This design was run with modified .lib files in place of the original ASAP7 PDK's. Gate delays, capacitances and power were changed (see the excerpt below), so these are not the results of the original ASAP7. The PDK's .lef, .gds and wire RC files are unchanged.

[src/rtl/logic_gate_unit.sv]
// logic_gate_unit: registered bitwise gate unit with valid/ready handshake and packet fold mode
//   clk, rst_n                  clock, asynchronous active-low reset
//   in_valid/in_ready/in_last   input beat handshake, packet end marker
//   op, acc_mode, A, B          gate select, accumulate enable, operands
//   out_valid/out_ready         result handshake
//   Y, out_count                result, beats folded into it
//   out_zero, out_ones          Y all zeros / all ones
module logic_gate_unit #(
    parameter int WIDTH = 8,
    parameter int CNT_W = 4
) (
    input  logic             clk,
    input  logic             rst_n,
    input  logic             in_valid,
    output logic             in_ready,
    input  logic             in_last,
    input  logic [2:0]       op,
    input  logic             acc_mode,
    input  logic [WIDTH-1:0] A,
    input  logic [WIDTH-1:0] B,
    output logic             out_valid,
    input  logic             out_ready,
    output logic [WIDTH-1:0] Y,
    output logic [CNT_W-1:0] out_count,
    output logic             out_zero,
    output logic             out_ones
);
    typedef enum logic {IDLE, PKT} state_t;
    state_t state, state_nx;
    logic [WIDTH-1:0] acc, g, gx, gy;
    logic [CNT_W-1:0] cnt, cnt_nx;
    logic [2:0] op_l, g_op;
    logic accept, emit, in_pkt;

    function automatic logic [WIDTH-1:0] gate(input logic [WIDTH-1:0] x, input logic [WIDTH-1:0] y, input logic [2:0] o);
        case (o)
            3'd0: gate = x & y;
            3'd1: gate = x | y;
            3'd2: gate = ~x;
            3'd3: gate = ~(x & y);
            3'd4: gate = ~(x | y);
            3'd5: gate = x ^ y;
            3'd6: gate = ~(x ^ y);
            default: gate = x;
        endcase
    endfunction

    assign in_ready = !out_valid || out_ready;
    assign accept = in_valid && in_ready;
    assign in_pkt = state == PKT;

    // Mid-packet the accumulator takes the place of A and A the place of B.
    always_comb begin
        gx = in_pkt ? acc : A;
        gy = in_pkt ? A : B;
        g_op = in_pkt ? op_l : op;
        g = gate(gx, gy, g_op);
        cnt_nx = !in_pkt ? CNT_W'(1) : (&cnt ? cnt : cnt + CNT_W'(1));
        emit = accept && (in_pkt ? in_last : (!acc_mode || in_last));
        state_nx = !accept ? state : (in_pkt ? (in_last ? IDLE : PKT) : ((acc_mode && !in_last) ? PKT : IDLE));
    end

    always_ff @(posedge clk or negedge rst_n)
        if (!rst_n) state <= IDLE;
        else state <= state_nx;

    always_ff @(posedge clk or negedge rst_n) begin
        if (!rst_n) begin
            acc <= '0;
            cnt <= '0;
            op_l <= '0;
            out_valid <= 1'b0;
            Y <= '0;
            out_count <= '0;
            out_zero <= 1'b0;
            out_ones <= 1'b0;
        end else begin
            if (accept) begin
                acc <= g;
                cnt <= cnt_nx;
                if (!in_pkt) op_l <= op;
            end
            if (emit) begin
                out_valid <= 1'b1;
                Y <= g;
                out_count <= cnt_nx;
                out_zero <= g == '0;
                out_ones <= &g;
            end else if (out_ready) begin
                out_valid <= 1'b0;
            end
        end
    end
endmodule

[config.mk]
export PLATFORM = asap7
export DESIGN_NAME = logic_gate_unit
export DESIGN_NICKNAME = d
export VERILOG_FILES = /design/src/rtl/logic_gate_unit.sv
export SDC_FILE = /design/constraint.sdc
export NUM_CORES = 1
export LEC_CHECK = 0
export ABC_CLOCK_PERIOD_IN_PS = 580
export BC_NLDM_LIB_FILES = /design/modified/asap7sc7p5t_AO_RVT_FF_nldm_211120.lib /design/modified/asap7sc7p5t_INVBUF_RVT_FF_nldm_220122.lib /design/modified/asap7sc7p5t_OA_RVT_FF_nldm_211120.lib /design/modified/asap7sc7p5t_SIMPLE_RVT_FF_nldm_211120.lib /design/modified/asap7sc7p5t_SEQ_RVT_FF_nldm_220123.lib
export BUFFER_PORTS_ARGS = -buffer_cell BUFx2_ASAP7_75t_R
export CORE_MARGIN = 0.75
export CORE_UTILIZATION = 40
export CORNER = BC
export CTS_BUF_LIST = BUFx8_ASAP7_75t_R
export DETAILED_ROUTE_END_ITERATION = 12
export HOLD_SLACK_MARGIN = 10.0
export PLACE_DENSITY_LB_ADDON = 0.08
export SLEW_MARGIN = 20
export SYNTH_ARGS = -nofsm -noshare
export SYNTH_HDL_FRONTEND = slang
export SYNTH_SLANG_ARGS = --single-unit
export TNS_END_PERCENT = 1
[constraint.sdc]
# times in ps, capacitances in fF
create_clock -name clk -period 580 [get_ports clk]
set_clock_uncertainty 15 [all_clocks]
set_input_delay 174 -clock clk [delete_from_list [all_inputs] [get_ports clk]]
set_output_delay 174 -clock clk [all_outputs]
set_load 2 [all_outputs]
[asap7_excerpts/config.mk]
# Some lines of asap7/config.mk
# The design's config.mk overrides what is set with ?=.
export DONT_USE_CELLS          = *x1p*_ASAP7* *xp*_ASAP7*
export DONT_USE_CELLS          += SDF* ICG*
export IO_PLACER_H             ?= M4
export IO_PLACER_V             ?= M5
export PLACE_DENSITY ?= 0.60
export MIN_ROUTING_LAYER       ?= M2
export MIN_CLK_ROUTING_LAYER   ?= M4
export MAX_ROUTING_LAYER       ?= M7
[asap7_excerpts/tech.lef]
# Some lines of asap7/lef/asap7_tech_1x_201209.lef
LAYER M1
  TYPE ROUTING ;
  DIRECTION VERTICAL ;
  PITCH 0.036 ;
  WIDTH 0.018 ;
END M1
LAYER M2
  TYPE ROUTING ;
  DIRECTION HORIZONTAL ;
  WIDTH 0.018 ;
  PITCH 0.045 0.036 ;
END M2
LAYER M3
  TYPE ROUTING ;
  DIRECTION VERTICAL ;
  PITCH 0.036 ;
  WIDTH 0.018 ;
END M3
LAYER M4
  TYPE ROUTING ;
  DIRECTION HORIZONTAL ;
  PITCH 0.048 ;
  WIDTH 0.024 ;
END M4
LAYER M5
  TYPE ROUTING ;
  DIRECTION VERTICAL ;
  PITCH 0.048 ;
  WIDTH 0.024 ;
END M5
LAYER M6
  TYPE ROUTING ;
  DIRECTION HORIZONTAL ;
  PITCH 0.064 ;
  WIDTH 0.032 ;
END M6
LAYER M7
  TYPE ROUTING ;
  DIRECTION VERTICAL ;
  PITCH 0.064 ;
  WIDTH 0.032 ;
  TYPE ROUTING ;
  DIRECTION VERTICAL ;
END M7
# Some lines of asap7/lef/asap7sc7p5t_28_R_1x_220121a.lef
SITE asap7sc7p5t
  CLASS CORE ;
  SIZE 0.054 BY 0.270 ;
END asap7sc7p5t
[asap7_excerpts/setRC.tcl]
# Some lines of asap7/setRC.tcl
# kohm/um and fF/um, for estimates until the routed wires are extracted.
set_layer_rc -layer M2 -resistance 4.62311E-02 -capacitance 1.84542E-01
set_layer_rc -layer M3 -resistance 3.63251E-02 -capacitance 1.53955E-01
set_layer_rc -layer M4 -resistance 2.03083E-02 -capacitance 1.89434E-01
set_layer_rc -layer M5 -resistance 1.93005E-02 -capacitance 1.71593E-01
set_layer_rc -layer M6 -resistance 1.18619E-02 -capacitance 1.76146E-01
set_layer_rc -layer M7 -resistance 1.25311E-02 -capacitance 1.47030E-01
set_wire_rc -signal -resistance 3.23151E-02 -capacitance 1.73323E-01
set_wire_rc -clock -resistance 5.13971E-02 -capacitance 1.44549E-01
[asap7_excerpts/modified/cells.lib]
/* modified .lib: these are not the original PDK's values */
/* An excerpt, not the whole library; the values are the modified ones that the flow read. Cells:
   for some kinds of gate, the type with the most instances after synthesis of the first run. It
   also covers part of the worst setup path after synthesis of the first run. Some of that path's
   arcs have their delay table, with only the index points near the path's slews and loads. The
   other tables are samples, cut to their first index points. Units and nominal conditions, the same
   in each file, are given once. Other cells, attributes and tables are omitted. */
/* /design/modified/asap7sc7p5t_AO_RVT_FF_nldm_211120.lib (modified) */
library (asap7sc7p5t_AO_RVT_FF_nldm_211120) {
  delay_model : table_lookup;
  capacitive_load_unit (1,ff);
  leakage_power_unit : "1pW";
  time_unit : "1ps";
  voltage_unit : "1V";
  nom_voltage : 0.77;
  lu_table_template (delay_template_7x7_x1) {
    variable_1 : input_net_transition;
    variable_2 : total_output_net_capacitance;
  }
  cell (AO21x1_ASAP7_75t_R) {
    area : 0.08748;
    leakage_power () {
      value : 65.6121;
    }
    pin (Y) {
      direction : output;
      function : "(A1 * A2) + (B)";
      timing () {
        related_pin : "A1";
        timing_sense : positive_unate;
        timing_type : combinational;
        cell_rise (delay_template_7x7_x1) {
          index_1 ("5, 10, 20");
          index_2 ("0.72, 1.44");
          values ( \
            "12.0594, 14.2841", \
            "12.9181, 15.1464", \
            "14.3398, 16.6088" \
          );
        }
      }
    }
    pin (A1) {
      direction : input;
      capacitance : 0.73781;
    }
    pin (A2) {
      direction : input;
      capacitance : 0.754666;
    }
    pin (B) {
      direction : input;
      capacitance : 0.755011;
    }
  }
}
/* /design/modified/asap7sc7p5t_INVBUF_RVT_FF_nldm_220122.lib (modified) */
library (asap7sc7p5t_INVBUF_RVT_FF_nldm_211120) {
  lu_table_template (delay_template_7x7_x1) {
    variable_1 : input_net_transition;
    variable_2 : total_output_net_capacitance;
  }
  cell (BUFx2_ASAP7_75t_R) {
    area : 0.0729;
    leakage_power () {
      value : 75.6714;
    }
    pin (Y) {
      direction : output;
      function : "A";
      timing () {
        related_pin : "A";
        timing_sense : positive_unate;
        timing_type : combinational;
        cell_fall (delay_template_7x7_x1) {
          index_1 ("5, 10");
          index_2 ("1.44, 2.88, 5.76, 11.52");
          values ( \
            "7.63521, 8.89513, 11.07, 15.0269", \
            "8.56881, 9.82971, 11.9878, 15.9436" \
          );
        }
      }
    }
    pin (A) {
      direction : input;
      capacitance : 0.813629;
    }
  }
  cell (INVx1_ASAP7_75t_R) {
    area : 0.04374;
    leakage_power () {
      value : 33.9208;
    }
    pin (Y) {
      direction : output;
      function : "!A";
      timing () {
        related_pin : "A";
        timing_sense : negative_unate;
        timing_type : combinational;
        cell_rise (delay_template_7x7_x1) {
          index_1 ("5, 10");
          index_2 ("0.72, 1.44");
          values ( \
            "4.22141, 5.82654", \
            "5.42272, 7.19338" \
          );
        }
      }
    }
    pin (A) {
      direction : input;
      capacitance : 0.984551;
    }
  }
}
/* /design/modified/asap7sc7p5t_OA_RVT_FF_nldm_211120.lib (modified) */
library (asap7sc7p5t_OA_RVT_FF_nldm_211120) {
  lu_table_template (delay_template_7x7_x1) {
    variable_1 : input_net_transition;
    variable_2 : total_output_net_capacitance;
  }
  power_lut_template (power_template_7x7_x1) {
    variable_1 : input_transition_time;
    variable_2 : total_output_net_capacitance;
  }
  cell (OA21x2_ASAP7_75t_R) {
    area : 0.10206;
    leakage_power () {
      value : 126.681;
    }
    pin (Y) {
      direction : output;
      function : "(A1 * B) + (A2 * B)";
      timing () {
        related_pin : "A1";
        timing_sense : positive_unate;
        timing_type : combinational;
        cell_rise (delay_template_7x7_x1) {
          index_1 ("5, 10");
          index_2 ("1.44, 2.88");
          values ( \
            "10.4149, 12.1", \
            "11.388, 13.0735" \
          );
        }
      }
      internal_power () {
        related_pin : "B";
        when : "(!A1 * A2)";
        rise_power (power_template_7x7_x1) {
          index_1 ("5, 10, 20");
          index_2 ("1.44, 2.88, 5.76");
          values ( \
            "0.307329, 0.321551, 0.3374", \
            "0.298978, 0.312257, 0.328948", \
            "0.292246, 0.301748, 0.307601" \
          );
        }
      }
    }
    pin (A1) {
      direction : input;
      capacitance : 0.834782;
    }
    pin (A2) {
      direction : input;
      capacitance : 0.875462;
    }
    pin (B) {
      direction : input;
      capacitance : 0.859033;
    }
  }
}
/* /design/modified/asap7sc7p5t_SIMPLE_RVT_FF_nldm_211120.lib (modified) */
library (asap7sc7p5t_SIMPLE_RVT_FF_nldm_250407) {
  lu_table_template (delay_template_7x7) {
    variable_1 : input_net_transition;
    variable_2 : total_output_net_capacitance;
  }
  power_lut_template (power_template_7x7) {
    variable_1 : input_transition_time;
    variable_2 : total_output_net_capacitance;
  }
  cell (AND2x2_ASAP7_75t_R) {
    area : 0.08748;
    cell_leakage_power : 97.7868;
    leakage_power () {
      value : 97.7868;
    }
    pin (Y) {
      direction : output;
      function : "(A * B)";
      timing () {
        related_pin : "A";
        timing_sense : positive_unate;
        timing_type : combinational;
        cell_rise (delay_template_7x7) {
          index_1 ("5, 10, 20");
          index_2 ("1.44, 2.88, 5.76");
          values ( \
            "9.38227, 10.9888, 13.7601", \
            "10.0085, 11.6135, 14.3811", \
            "11.1261, 12.7396, 15.5155" \
          );
        }
      }
    }
    pin (A) {
      direction : input;
      capacitance : 0.848291;
    }
    pin (B) {
      direction : input;
      capacitance : 0.865517;
    }
  }
  cell (NAND2x1_ASAP7_75t_R) {
    area : 0.08748;
    cell_leakage_power : 75.2135;
    leakage_power () {
      value : 75.2135;
    }
    pin (Y) {
      direction : output;
      function : "(!A) + (!B)";
      timing () {
        related_pin : "A";
        timing_sense : negative_unate;
        timing_type : combinational;
        cell_rise (delay_template_7x7) {
          index_1 ("5, 10");
          index_2 ("0.72, 1.44, 2.88");
          values ( \
            "5.81621, 7.3179, 10.237", \
            "7.04549, 8.55615, 11.4951" \
          );
        }
      }
      internal_power () {
        related_pin : "B";
        rise_power (power_template_7x7) {
          index_1 ("5, 10, 20");
          index_2 ("0.72, 1.44");
          values ( \
            "0.432517, 0.472881", \
            "0.394481, 0.429501", \
            "0.381034, 0.401984" \
          );
        }
      }
    }
    pin (A) {
      direction : input;
      capacitance : 1.28399;
    }
    pin (B) {
      direction : input;
      capacitance : 1.28585;
    }
  }
  cell (NOR2x1_ASAP7_75t_R) {
    area : 0.08748;
    cell_leakage_power : 59.6348;
    leakage_power () {
      value : 59.6348;
    }
    pin (Y) {
      direction : output;
      function : "(!A * !B)";
      timing () {
        related_pin : "A";
        timing_sense : negative_unate;
        timing_type : combinational;
        cell_rise (delay_template_7x7) {
          index_1 ("5, 10");
          index_2 ("0.72, 1.44, 2.88");
          values ( \
            "5.69748, 7.28375, 10.3863", \
            "6.72087, 8.35777, 11.4758" \
          );
        }
      }
    }
    pin (A) {
      direction : input;
      capacitance : 1.41627;
    }
    pin (B) {
      direction : input;
      capacitance : 1.43545;
    }
  }
  cell (OR2x2_ASAP7_75t_R) {
    area : 0.08748;
    pin (Y) {
      direction : output;
      function : "(A) + (B)";
      timing () {
        related_pin : "B";
        timing_sense : positive_unate;
        timing_type : combinational;
        cell_fall (delay_template_7x7) {
          index_1 ("5, 10");
          index_2 ("1.44, 2.88, 5.76");
          values ( \
            "10.2218, 11.7635, 14.3477", \
            "11.1609, 12.7054, 15.2881" \
          );
        }
      }
    }
    pin (A) {
      direction : input;
      capacitance : 0.711908;
    }
    pin (B) {
      direction : input;
      capacitance : 0.709332;
    }
  }
  cell (OR3x1_ASAP7_75t_R) {
    area : 0.08748;
    cell_leakage_power : 96.1048;
    leakage_power () {
      value : 96.1048;
    }
    pin (Y) {
      direction : output;
      function : "(A) + (B) + (C)";
    }
    pin (A) {
      direction : input;
      capacitance : 0.810582;
    }
    pin (B) {
      direction : input;
      capacitance : 0.760352;
    }
    pin (C) {
      direction : input;
      capacitance : 0.801372;
    }
  }
  cell (TIEHIx1_ASAP7_75t_R) {
    area : 0.04374;
    cell_leakage_power : 0.717822;
    leakage_power () {
      value : 0.717822;
    }
    pin (H) {
      direction : output;
      function : "1";
    }
  }
}
/* /design/modified/asap7sc7p5t_SEQ_RVT_FF_nldm_220123.lib (modified) */
library (asap7sc7p5t_SEQ_RVT_FF_nldm_220123) {
  lu_table_template (delay_template_7x7) {
    variable_1 : input_net_transition;
    variable_2 : total_output_net_capacitance;
  }
  power_lut_template (passive_power_template_7x1) {
    variable_1 : input_transition_time;
  }
  cell (DFFASRHQNx1_ASAP7_75t_R) {
    area : 0.37908;
    leakage_power () {
      value : 177.324;
    }
    pin (QN) {
      direction : output;
      function : "IQN";
      timing () {
        related_pin : "CLK";
        timing_sense : non_unate;
        timing_type : rising_edge;
        cell_rise (delay_template_7x7) {
          index_1 ("5, 10");
          index_2 ("0.72, 1.44, 2.88");
          values ( \
            "31.7718, 34.8092, 39.8226", \
            "33.0747, 36.1209, 41.1367" \
          );
        }
      }
    }
    pin (CLK) {
      direction : input;
      capacitance : 0.538373;
      internal_power () {
        when : "(!D * !RESETN * !SETN * !QN)";
        rise_power (passive_power_template_7x1) {
          index_1 ("5, 10, 20");
          values ( \
            "0.311085, 0.306584, 0.302224" \
          );
        }
      }
    }
    pin (D) {
      direction : input;
      capacitance : 0.667069;
    }
    pin (RESETN) {
      direction : input;
      capacitance : 0.859113;
    }
    pin (SETN) {
      direction : input;
      capacitance : 1.24597;
    }
    ff (IQN,IQNN) {
      clear : "!SETN";
      clocked_on : "CLK";
      next_state : "!D";
      preset : "!RESETN";
    }
  }
}
Results with the modified .lib:
# [The excerpt's cells in the synthesized netlist of the first run]
[synth_cell_usage] cell_type="DFFASRHQNx1" count=31 area_um2=11.751
[synth_cell_usage] cell_type="NAND2x1" count=30 area_um2=2.624
[synth_cell_usage] cell_type="OA21x2" count=29 area_um2=2.960
[synth_cell_usage] cell_type="AO21x1" count=29 area_um2=2.537
[synth_cell_usage] cell_type="INVx1" count=24 area_um2=1.050
[synth_cell_usage] cell_type="AND2x2" count=21 area_um2=1.837
[synth_cell_usage] cell_type="BUFx2" count=12 area_um2=0.875
[synth_cell_usage] cell_type="OR3x1" count=11 area_um2=0.962
[synth_cell_usage] cell_type="NOR2x1" count=8 area_um2=0.700
[synth_cell_usage] cell_type="OR2x2" count=5 area_um2=0.437
[synth_cell_usage] cell_type="TIEHIx1" count=1 area_um2=0.044
[synth_cell_usage] cell_type="other types (21)" count=82 area_um2=9.871
[synth_cell_usage] cell_type="total" count=283 area_um2=35.648

# [Worst setup path after synthesis of the first run, arc by arc]
# No wires, ideal clock.
[synth_path_start] kind="input-to-output" port_arrival_ps=174.0
[synth_path_arcs] cell_type="OR2x2" pins="B -> Y" edges="fall -> fall" input_slew_ps=0.0 fanout=1 load_fF=0.81 arc_delay_ps=8.6
[synth_path_arcs] cell_type="BUFx2" pins="A -> Y" edges="fall -> fall" input_slew_ps=4.2 fanout=4 load_fF=5.40 arc_delay_ps=10.6
[synth_path_end] t_arrival_ps=193.3 t_required_ps=391.0 setup_slack_ps=197.7

Results with the modified .lib:
==> summary.log, run 1 <==
[route] antenna violation net count after detailed routing 0
[flow_run] max-capacitance violation count 0
[min_path] path class of the lowest-slack min-delay path flip-flop to flip-flop
[yosys] post-synth top area cell DFFASRHQNx1_ASAP7_75t_R
[yosys] count of different cell masters after synthesis 32
[critical_path] required time worst endpoint 391 ps
[floorplan] Initial Util 0.413
[route] number of violations reported at the end of detailed-routing iteration 0 48
[yosys] post-synthesis average cell area 0.126 sq um
[critical_path] Buf/Inv on CP 2
[route] vias per inst 6.83
[critical_path] category of the worst setup path capture point output pin
[cells_and_area] P&R area growth vs syn 14.8%
[yosys] top cells by area, synth DFFASRHQNx1_ASAP7_75t_R 33%, OA21x2_ASAP7_75t_R 8.3%, NAND2x1_ASAP7_75t_R 7.4%
[pwr] overall power consumption 542 uW
[critical_path] worst setup path class primary input to output pin
[clock_tree] Clock Latency Late Sink 21 ps
[sta] unrepaired setup endpoints after global routing no
[pwr] power density relative to cell area 13,200 nW/um^2
[yosys] share of synthesized area occupied by flip-flops and latches 0.330
[sta] final number of max-transition violations 0
[clock_tree] H-tree depth 2
[clock_tree] cts bufs inserted 5
[route] aggregate routed wire length 736 microns
[clock_tree] CTS Hold Bufs 0
[sta] measured slew at the worst slew-check pin 144 ps
[grt] M2 track utilization from global routing 0.174
[sta] slew margin rel. 0.550
[floorplan] Top Ports 41
[clock_tree] Post-CTS Repair Setup Buffers 0
[sta] hold violation total from the final report 0
[sta] final total negative setup slack 0 ps
[floorplan] Die Ht 10.9 microns
[placed_design] detailed-placement wirelength estimate 514 microns
[sta] shortest clock period the worst path allows after layout 392 ps
[floorplan] Placeable Area 86.3 sq um
[grt] global-route usage over all layers 0.0754
[grt] largest net degree at the start of global routing 44
[grt] M4 capacity usage during global routing 0.0216
[floorplan] Total Die Area 120 sq um
[critical_path] Worst path max stage delay 13 ps
[pwr] Lkg Pwr 22.4 nW
[route] routed length on M3 357 microns
[placed_design] worst setup timing slack at the placement stage 189 ps
[outcome] status finished clean
[placed_design] global placer's final weighted congestion 0.561
[cells_and_area] share of final-layout standard cells stronger than drive strength 1 0.355
[route] drc violations 0
[route] Routed M2 length 309 microns
[yosys] Synth warnings 1
[yosys] #FFs+latches synth 31
[critical_path] Slowest-stage cell, CP OR2x2_ASAP7_75t_R
[grt] total congestion overflow 0
[critical_path] Top cell by count, worst path BUFx2_ASAP7_75t_R
[critical_path] Critical Path AT 203 ps
[clock_tree] Resize count post-CTS 0
[critical_path] cell family contributing the most delay on the critical path buffers and inverters
[yosys] post-synth top area share 0.330
[grt] wire length of the first global-routing pass 1200 microns
[cells_and_area] total inserted antenna cells 0
[route] routed wirelength normalized by instance count 1.79 microns
[grt] via count of the first global-routing pass 2,652
[route] total via count after detailed routing 2,815
[clock_tree] Root Buffer BUFx8_ASAP7_75t_R
[yosys] synthesized instance count 283
[clock_tree] CTS tree done
[route] M4 routed WL 47 microns
[yosys] most used flip-flop cell after synthesis DFFASRHQNx1_ASAP7_75t_R
[clock_tree] clock tree buffer depth 2
[grt] busiest layer in global routing M2
[placed_design] input/output buffers 40
[critical_path] highest fanout seen on the critical path 4
[yosys] synthesized area 35.6 sq um
[floorplan] Chip Width 10.9 microns
[route] length of the first detailed-routing pass in iterations 3
[sta] final critical-path setup slack 188 ps
[sta] total of endpoints with negative setup slack in the final report 0
[floorplan] Cell Rows 34
[sta] share of the cycle needed by the critical path after routing 0.675
[grt] global routing M3 resource utilization 0.152
[clock_tree] clock-pin slew reported for the worst setup and hold paths after clock tree synthesis 6 ps
[critical_path] Worst setup SP type primary input
[clock_tree] sinks on the clock net 31
[sta] top achievable clock speed 2.55 GHz
[yosys] fraction of synthesis flops using an asynchronous set or reset pin 1.00
[pwr] highest ir drop seen on vdd 3100 uV
[cells_and_area] Nets 368
[cells_and_area] core utilization of the finished layout 0.475
[critical_path] sequence of cells on the critical path BUFx2, OR2x2, BUFx2
[where the power goes]
| group | switching, mW | internal, mW | total, mW |
|---|---|---|---|
| Sequential | 0.0293 | 0.110 | 0.139 |
| Clock | 0.0322 | 0.0515 | 0.0838 |
| Combinational | 0.163 | 0.156 | 0.319 |
[metal layers]
metal,vias to the layer above,part of all wire
M1,1081,-
M2,1561,0.42
M3,136,0.49
M4,37,0.064
M5,0,0.029
M6,0,0
M7,-,0
[cells in the final DEF (no fill, tap or decap), types with 2 or more instances in the layout]
master and instances:
BUFx8_ASAP7_75t_R 5, AND3x1_ASAP7_75t_R 16, OR4x1_ASAP7_75t_R 5, NAND2x1_ASAP7_75t_R 30, AOI211x1_ASAP7_75t_R 3, BUFx2_ASAP7_75t_R 40, AOI21x1_ASAP7_75t_R 6, NOR2x2_ASAP7_75t_R 2
OR3x1_ASAP7_75t_R 11, NOR2x1_ASAP7_75t_R 8, INVx1_ASAP7_75t_R 27, TIEHIx1_ASAP7_75t_R 31, OR2x2_ASAP7_75t_R 5, AO21x1_ASAP7_75t_R 29, OAI21x1_ASAP7_75t_R 9, DFFASRHQNx1_ASAP7_75t_R 31
AND2x2_ASAP7_75t_R 21, AO32x1_ASAP7_75t_R 2, OA21x2_ASAP7_75t_R 29, OA211x2_ASAP7_75t_R 16, AND4x1_ASAP7_75t_R 9
[stage by stage]
| stage | cell area (sq um) | std cells | hold slack (ps) |
|---|---|---|---|
| global route | 40.9 | 412 | 20.7 |
| CTS | 40.9 | 412 | 20.1 |
| detailed placement | 39.9 | 404 | 19.9 |
| floorplan | 37.0 | 313 | 17.3 |
| finish | 40.9 | 412 | 20.4 |
| global placement | 39.9 | 404 | 19.8 |
[path summary, 6_finish.rpt]
check                           from           end  slack [ps]  cells past startpoint
max                        out_ready      in_ready         188                      3
min                         out_zero      out_zero          20                      1
max reg2reg                   in_pkt      out_zero         300                      8
min reg2reg                 out_zero      out_zero          20                      1
max in group asynchronous      rst_n        acc[2]         389                      1
min in group asynchronous      rst_n  out_count[0]         142                      1
[flip-flops by register name (all words and copies together), names as in the netlist]
register   cells
Y              8
cnt            4
out_ones       1
out_count      4
acc            8
in_pkt         1
op_l           3
out_zero       1
out_valid      1
[layout make-up]
class                           count  area, sq um
Clock buffer                        5        0.875
Fill cell                         501         45.3
Tie cell                           31         1.36
Timing Repair Buffer               41         3.00
Tap cell                           68         1.98
Inverter                           24         1.05
Clock inverter                      3        0.131
Sequential cell                    31         11.8
Multi-Input combinational cell    209         20.8
[kinds of logic after synthesis]
| logic type | after synthesis | share of synthesized area |
|---|---|---|
| and+or+nand+nor | 112 | 0.292 |
| AOI/OAI and AO/OA | 97 | 0.292 |
| buffers and inverters | 42 | 0.0859 |
| DFF | 31 | 0.330 |
| other | 1 | 0.00123 |
[cells in the mapped netlist (2+ instances only)]
library cell,instances
AOI21x1_ASAP7_75t_R,6
OR3x1_ASAP7_75t_R,11
NOR2x2_ASAP7_75t_R,2
AND4x1_ASAP7_75t_R,9
OA21x2_ASAP7_75t_R,29
AOI211x1_ASAP7_75t_R,3
NAND2x1_ASAP7_75t_R,30
INVx1_ASAP7_75t_R,24
BUFx2_ASAP7_75t_R,12
AO21x1_ASAP7_75t_R,29
AND3x1_ASAP7_75t_R,16
DFFASRHQNx1_ASAP7_75t_R,31
BUFx12f_ASAP7_75t_R,3
OA211x2_ASAP7_75t_R,16
AO32x1_ASAP7_75t_R,2
OAI21x1_ASAP7_75t_R,9
NOR2x1_ASAP7_75t_R,8
AND2x2_ASAP7_75t_R,21
OR2x2_ASAP7_75t_R,5
OR4x1_ASAP7_75t_R,5
Power figures use the tool's default switching activity.
==> run 2: changes to the inputs <==
ABC_CLOCK_PERIOD_IN_PS = 330   (was 580)
clock period = 330 ps   (was 580 ps; I/O delays follow)
Results with the modified .lib:
==> summary.log, run 2 (same netlist as run 1, synthesis figures left out) <==
[pwr] power density relative to cell area 23,400 nW/um^2
[placed_design] detailed-placement wirelength estimate 521 microns
[sta] top achievable clock speed 4.14 GHz
[critical_path] start point of the critical path out_ready
[sta] final critical-path setup slack 88.7 ps
[clock_tree] Clock Latency Late Sink 21 ps
[route] drc violations 0
[grt] total congestion overflow 0
[clock_tree] Resize count post-CTS 0
[placed_design] input/output buffers 40
[cells_and_area] share of final-layout standard cells stronger than drive strength 1 0.369
[floorplan] Placeable Area 86.3 sq um
[sta] share of the cycle needed by the critical path after routing 0.731
[critical_path] required time worst endpoint 216 ps
[route] routed length on M3 358 microns
[critical_path] highest fanout seen on the critical path 4
[route] Routed M2 length 300 microns
[pwr] Lkg Pwr 22.7 nW
[pwr] highest ir drop seen on vdd 4500 uV
[clock_tree] clock tree buffer depth 2
[critical_path] setup slack, reg-to-reg 96 ps
[clock_tree] Post-CTS Repair Setup Buffers 0
[critical_path] capturing instance or port of the critical path in_ready
[sta] slew margin rel. 0.711
[min_path] path class of the lowest-slack min-delay path flip-flop to flip-flop
[clock_tree] CTS Hold Bufs 0
[route] vias per inst 6.77
[sta] total of endpoints with negative setup slack in the final report 0
[route] routed wirelength normalized by instance count 1.73 microns
[placed_design] global placer's final weighted congestion 0.569
[critical_path] worst setup path class primary input to output pin
[outcome] status finished clean
[critical_path] worst reg2reg endpoint out_ones
[placed_design] worst setup timing slack at the placement stage 69.0 ps
[clock_tree] cts bufs inserted 5
[floorplan] Die Ht 10.9 microns
[route] aggregate routed wire length 719 microns
[sta] hold violation total from the final report 0
[route] total via count after detailed routing 2,809
[cells_and_area] top library cells by usage in the layout, fill and taps aside 40 x BUFx2_ASAP7_75t_R, 31 x DFFASRHQNx1_ASAP7_75t_R, 31 x TIEHIx1_ASAP7_75t_R
[cells_and_area] P&R area growth vs syn 15.7%
[cells_and_area] most common library cell in the layout ignoring fill and taps BUFx2_ASAP7_75t_R
[critical_path] Worst setup SP type primary input
[sta] final total negative setup slack 0 ps
[placed_design] total placed cells including tap cells 407
[sta] measured slew at the worst slew-check pin 92.5 ps
[clock_tree] Root Buffer BUFx8_ASAP7_75t_R
[clock_tree] CTS tree done
[floorplan] Top Ports 41
[grt] global-route usage over all layers 0.0744
[floorplan] Initial Util 0.413
[critical_path] Reg2Reg Launch Point in_pkt
[route] M4 routed WL 44 microns
[grt] largest net degree at the start of global routing 32
[route] number of violations reported at the end of detailed-routing iteration 0 59
[sta] shortest clock period the worst path allows after layout 241 ps
[min_path] source of the worst hold timing path out_zero
[floorplan] Total Die Area 120 sq um
[critical_path] Critical Path AT 127 ps
[floorplan] Cell Rows 34
[floorplan] Chip Width 10.9 microns
[grt] wire length of the first global-routing pass 1180 microns
[grt] via count of the first global-routing pass 2,596
[route] antenna violation net count after detailed routing 0
[critical_path] category of the worst setup path capture point output pin
[sta] unrepaired setup endpoints after global routing no
[pwr] overall power consumption 964 uW
[clock_tree] clock-pin slew reported for the worst setup and hold paths after clock tree synthesis 7 ps
[flow_run] max-capacitance violation count 0
[cells_and_area] largest registers ranked by flip-flop count Y: 8 flops, acc: 8 flops
[cells_and_area] Nets 371
[clock_tree] H-tree depth 2
[cells_and_area] total inserted antenna cells 0
[sta] final number of max-transition violations 0
[route] length of the first detailed-routing pass in iterations 3
[clock_tree] sinks on the clock net 31
[cells_and_area] fin cells 415
[critical_path] FF-to-FF path depth 8
run 2: cell count changes in the layout (fill, tap and decap cells not counted):
cell / before / now
BUFx3_ASAP7_75t_R: 1 / 4
INVx3_ASAP7_75t_R: 0 / 1
INVx2_ASAP7_75t_R: 0 / 2
INVx1_ASAP7_75t_R: 27 / 24
run 2: worst max-delay path, cell delays in order:
cell and delay (ps):
BUFx2_ASAP7_75t_R 6, OR2x2_ASAP7_75t_R 13, BUFx2_ASAP7_75t_R 9
run 2: worst min path at each step:
stage               endpoint  slack [ps]  cells after the start
detailed placement  out_zero          19                      1
global placement    out_zero          20                      1
CTS                 out_zero          20                      1
global route        out_zero          21                      1
floorplan           out_zero          17                      1
finish              out_zero          20                      1
run 2: area by class of cell:
cell class	count	area [sq um]
inverters	24	1.05
clock inverters	3	0.190
well taps	68	1.98
flip-flops and latches	31	11.8
multi-input cells	209	20.8
tie cells	31	1.36
clock buffers	5	0.875
fillers	508	45.0
repair buffers	44	3.27
run 2: report_power, final:
part,switching (mW),internal (mW),leakage (nW),total (mW)
clock,0.0655,0.0923,0.781,0.158
sequential,0.0517,0.193,3.39,0.245
combinational,0.284,0.277,18.5,0.561
run 2: metrics by stage:
stage,util,cell area (sq um),hold WS [ps]
2_1_floorplan,-,37.0,17.3
6_report,0.478,41.3,20.3
5_1_grt,0.478,41.3,20.8
3_5_place_dp,0.466,40.2,19.5
3_3_place_gp,0.466,40.2,19.9
4_1_cts,0.478,41.3,20.2
run 2: layer usage:
layer,vias up,share of wire,track usage
M4,29,0.061,0.0203
M3,129,0.50,0.150
M2,1564,0.42,0.175
M5,0,0.021,0.0145
M1,1087,-,-
M7,-,0,0
M6,0,0,0
==> run 3: changes to the inputs <==
ABC_CLOCK_PERIOD_IN_PS = 230   (was 330)
clock period = 230 ps   (was 330 ps; I/O delays follow)
Results with the modified .lib:
==> summary.log, run 3 (same netlist as run 1, synthesis figures left out) <==
[cells_and_area] total inserted antenna cells 0
[critical_path] category of the worst setup path capture point flip-flop
[critical_path] Worst setup SP type flip-flop
[pwr] cell-internal power 859 uW
[placed_design] input/output buffers 40
[critical_path] sequence of cells on the critical path BUFx3, NAND2x1, OAI21x1, AND2x2, AO21x1, OR4x1, OR5x1, OAI22x1
[clock_tree] clock-pin slew reported for the worst setup and hold paths after clock tree synthesis 6 ps
[grt] global-route usage over all layers 0.0764
[pwr] fraction of power consumed by the clock network 0.146
[floorplan] Placeable Area 86.3 sq um
[outcome] status finished clean
[sta] top achievable clock speed 4.70 GHz
[clock_tree] Root Buffer BUFx8_ASAP7_75t_R
[sta] measured slew at the worst slew-check pin 64.9 ps
[sta] unrepaired setup endpoints after global routing no
[placed_design] global placer's final weighted congestion 0.566
[critical_path] Slowest-stage cell, CP DFFASRHQNx1_ASAP7_75t_R
[cells_and_area] Seq. cell area 11.8 sq um
[clock_tree] Post-CTS Repair Setup Buffers 0
[route] vias per inst 6.63
[pwr] Gate power share 0.608
[cells_and_area] filler cell count in the final layout 488
[critical_path] FF-to-FF path depth 8
[floorplan] Die Ht 10.9 microns
[floorplan] Chip Width 10.9 microns
[route] aggregate routed wire length 744 microns
[critical_path] start point of the critical path in_pkt
[clock_tree] clock tree buffer depth 2
[grt] wire length of the first global-routing pass 1200 microns
[critical_path] worst setup path class flip-flop to flip-flop
[critical_path] Worst path max stage delay 41 ps
[floorplan] Cell Rows 34
[clock_tree] Clock Latency Late Sink 21 ps
[route] number of violations reported at the end of detailed-routing iteration 0 78
[flow_run] max-capacitance violation count 0
[critical_path] worst reg2reg endpoint out_zero
[clock_tree] cts bufs inserted 5
[cells_and_area] most common library cell in the layout ignoring fill and taps BUFx2_ASAP7_75t_R
[sta] total of endpoints with negative setup slack in the final report 0
[cells_and_area] largest registers ranked by flip-flop count Y: 8 flops, acc: 8 flops
[placed_design] total placed cells including tap cells 422
[cells_and_area] Nets 386
[floorplan] Initial Util 0.413
[placed_design] detailed-placement wirelength estimate 560 microns
[cells_and_area] top library cells by usage in the layout, fill and taps aside 40 x BUFx2_ASAP7_75t_R, 31 x DFFASRHQNx1_ASAP7_75t_R, 31 x TIEHIx1_ASAP7_75t_R
[cells_and_area] core utilization of the finished layout 0.495
[min_path] path class of the lowest-slack min-delay path flip-flop to flip-flop
[route] length of the first detailed-routing pass in iterations 4
[grt] total congestion overflow 0
[clock_tree] Resize count post-CTS 0
[pwr] Lkg Pwr 23.6 nW
[critical_path] required time worst endpoint 223 ps
[critical_path] Reg2Reg Launch Point in_pkt
[sta] shortest clock period the worst path allows after layout 213 ps
[floorplan] Total Die Area 120 sq um
[pwr] Seq pwr share 0.246
[cells_and_area] multi-input logic area 20.8 sq um
[clock_tree] H-tree depth 2
[grt] largest net degree at the start of global routing 32
[critical_path] capturing instance or port of the critical path out_zero
[route] routed wirelength normalized by instance count 1.73 microns
[clock_tree] CTS Hold Bufs 0
[critical_path] Critical Path AT 206 ps
[sta] share of the cycle needed by the critical path after routing 0.924
[route] total via count after detailed routing 2,851
[min_path] worst hold path stage count 1
[route] antenna violation net count after detailed routing 0
[clock_tree] CTS tree done
[pwr] highest ir drop seen on vdd 7770 uV
[critical_path] highest fanout seen on the critical path 20
[floorplan] Top Ports 41
[pwr] power density relative to cell area 33,700 nW/um^2
[pwr] sw frac 0.404
[critical_path] setup slack, reg-to-reg 17 ps
[sta] final total negative setup slack 0 ps
[pwr] overall power consumption 1.44 mW
[clock_tree] sinks on the clock net 31
[route] drc violations 0
[sta] slew margin rel. 0.797
[pwr] Sw Pwr 581 uW
[grt] via count of the first global-routing pass 2,661
[cells_and_area] share of final-layout standard cells stronger than drive strength 1 0.387
[sta] final number of max-transition violations 0
[cells_and_area] fin cells 430
[cells_and_area] P&R area growth vs syn 19.8%
[sta] hold violation total from the final report 0
[run 3: power by group through the flow]
stage | logic [mW] | registers (mW) | clock network [mW]
floorplan | 0.732 | 0.344 | 0
global placement | 0.875 | 0.357 | 0
detailed placement | 0.875 | 0.357 | 0
CTS | 0.877 | 0.355 | 0.212
global route | 0.908 | 0.359 | 0.220
finish | 0.875 | 0.354 | 0.211
[run 3: critical path: cells and delay by family (launching register included)]
family | cells | cell delay, ps
DFF | 1 | 41
buffers and inverters | 1 | 17
and+or+nand+nor | 4 | 74
AOI/OAI and AO/OA | 3 | 44
[run 3: final cells by class]
cell class,count,share of cell area
sequential,31,0.275
clock buffer,5,0.0205
tap,68,0.0464
timing repair buffer,59,0.111
multi-input combinational,209,0.487
tie,31,0.0318
inverter,24,0.0246
clock inverter,3,0.00307
[run 3: metrics by stage]
stage,hold WS [ps],instance area [sq um],setup slack (ps)
global route,22.9,42.7,14.3
global placement,20.7,41.7,10.3
floorplan,17.3,37.0,10.3
CTS,21.1,42.7,20.9
detailed placement,21.1,41.7,9.93
finish,21.4,42.7,17.4
[run 3: how the worst min path moves through the flow]
stage | slack, ps | from | end
detailed placement | 21 | out_zero | out_zero
CTS | 21 | out_zero | out_zero
floorplan | 17 | out_zero | out_zero
global placement | 21 | out_zero | out_zero
finish | 21 | out_zero | out_zero
global route | 23 | out_zero | out_zero
[run 3: per-layer routing]
layer	track usage	wire [microns]
M2	0.183	310
M3	0.145	352
M4	0.0216	57
M5	0.0242	23
M6	0	0
M7	0	0
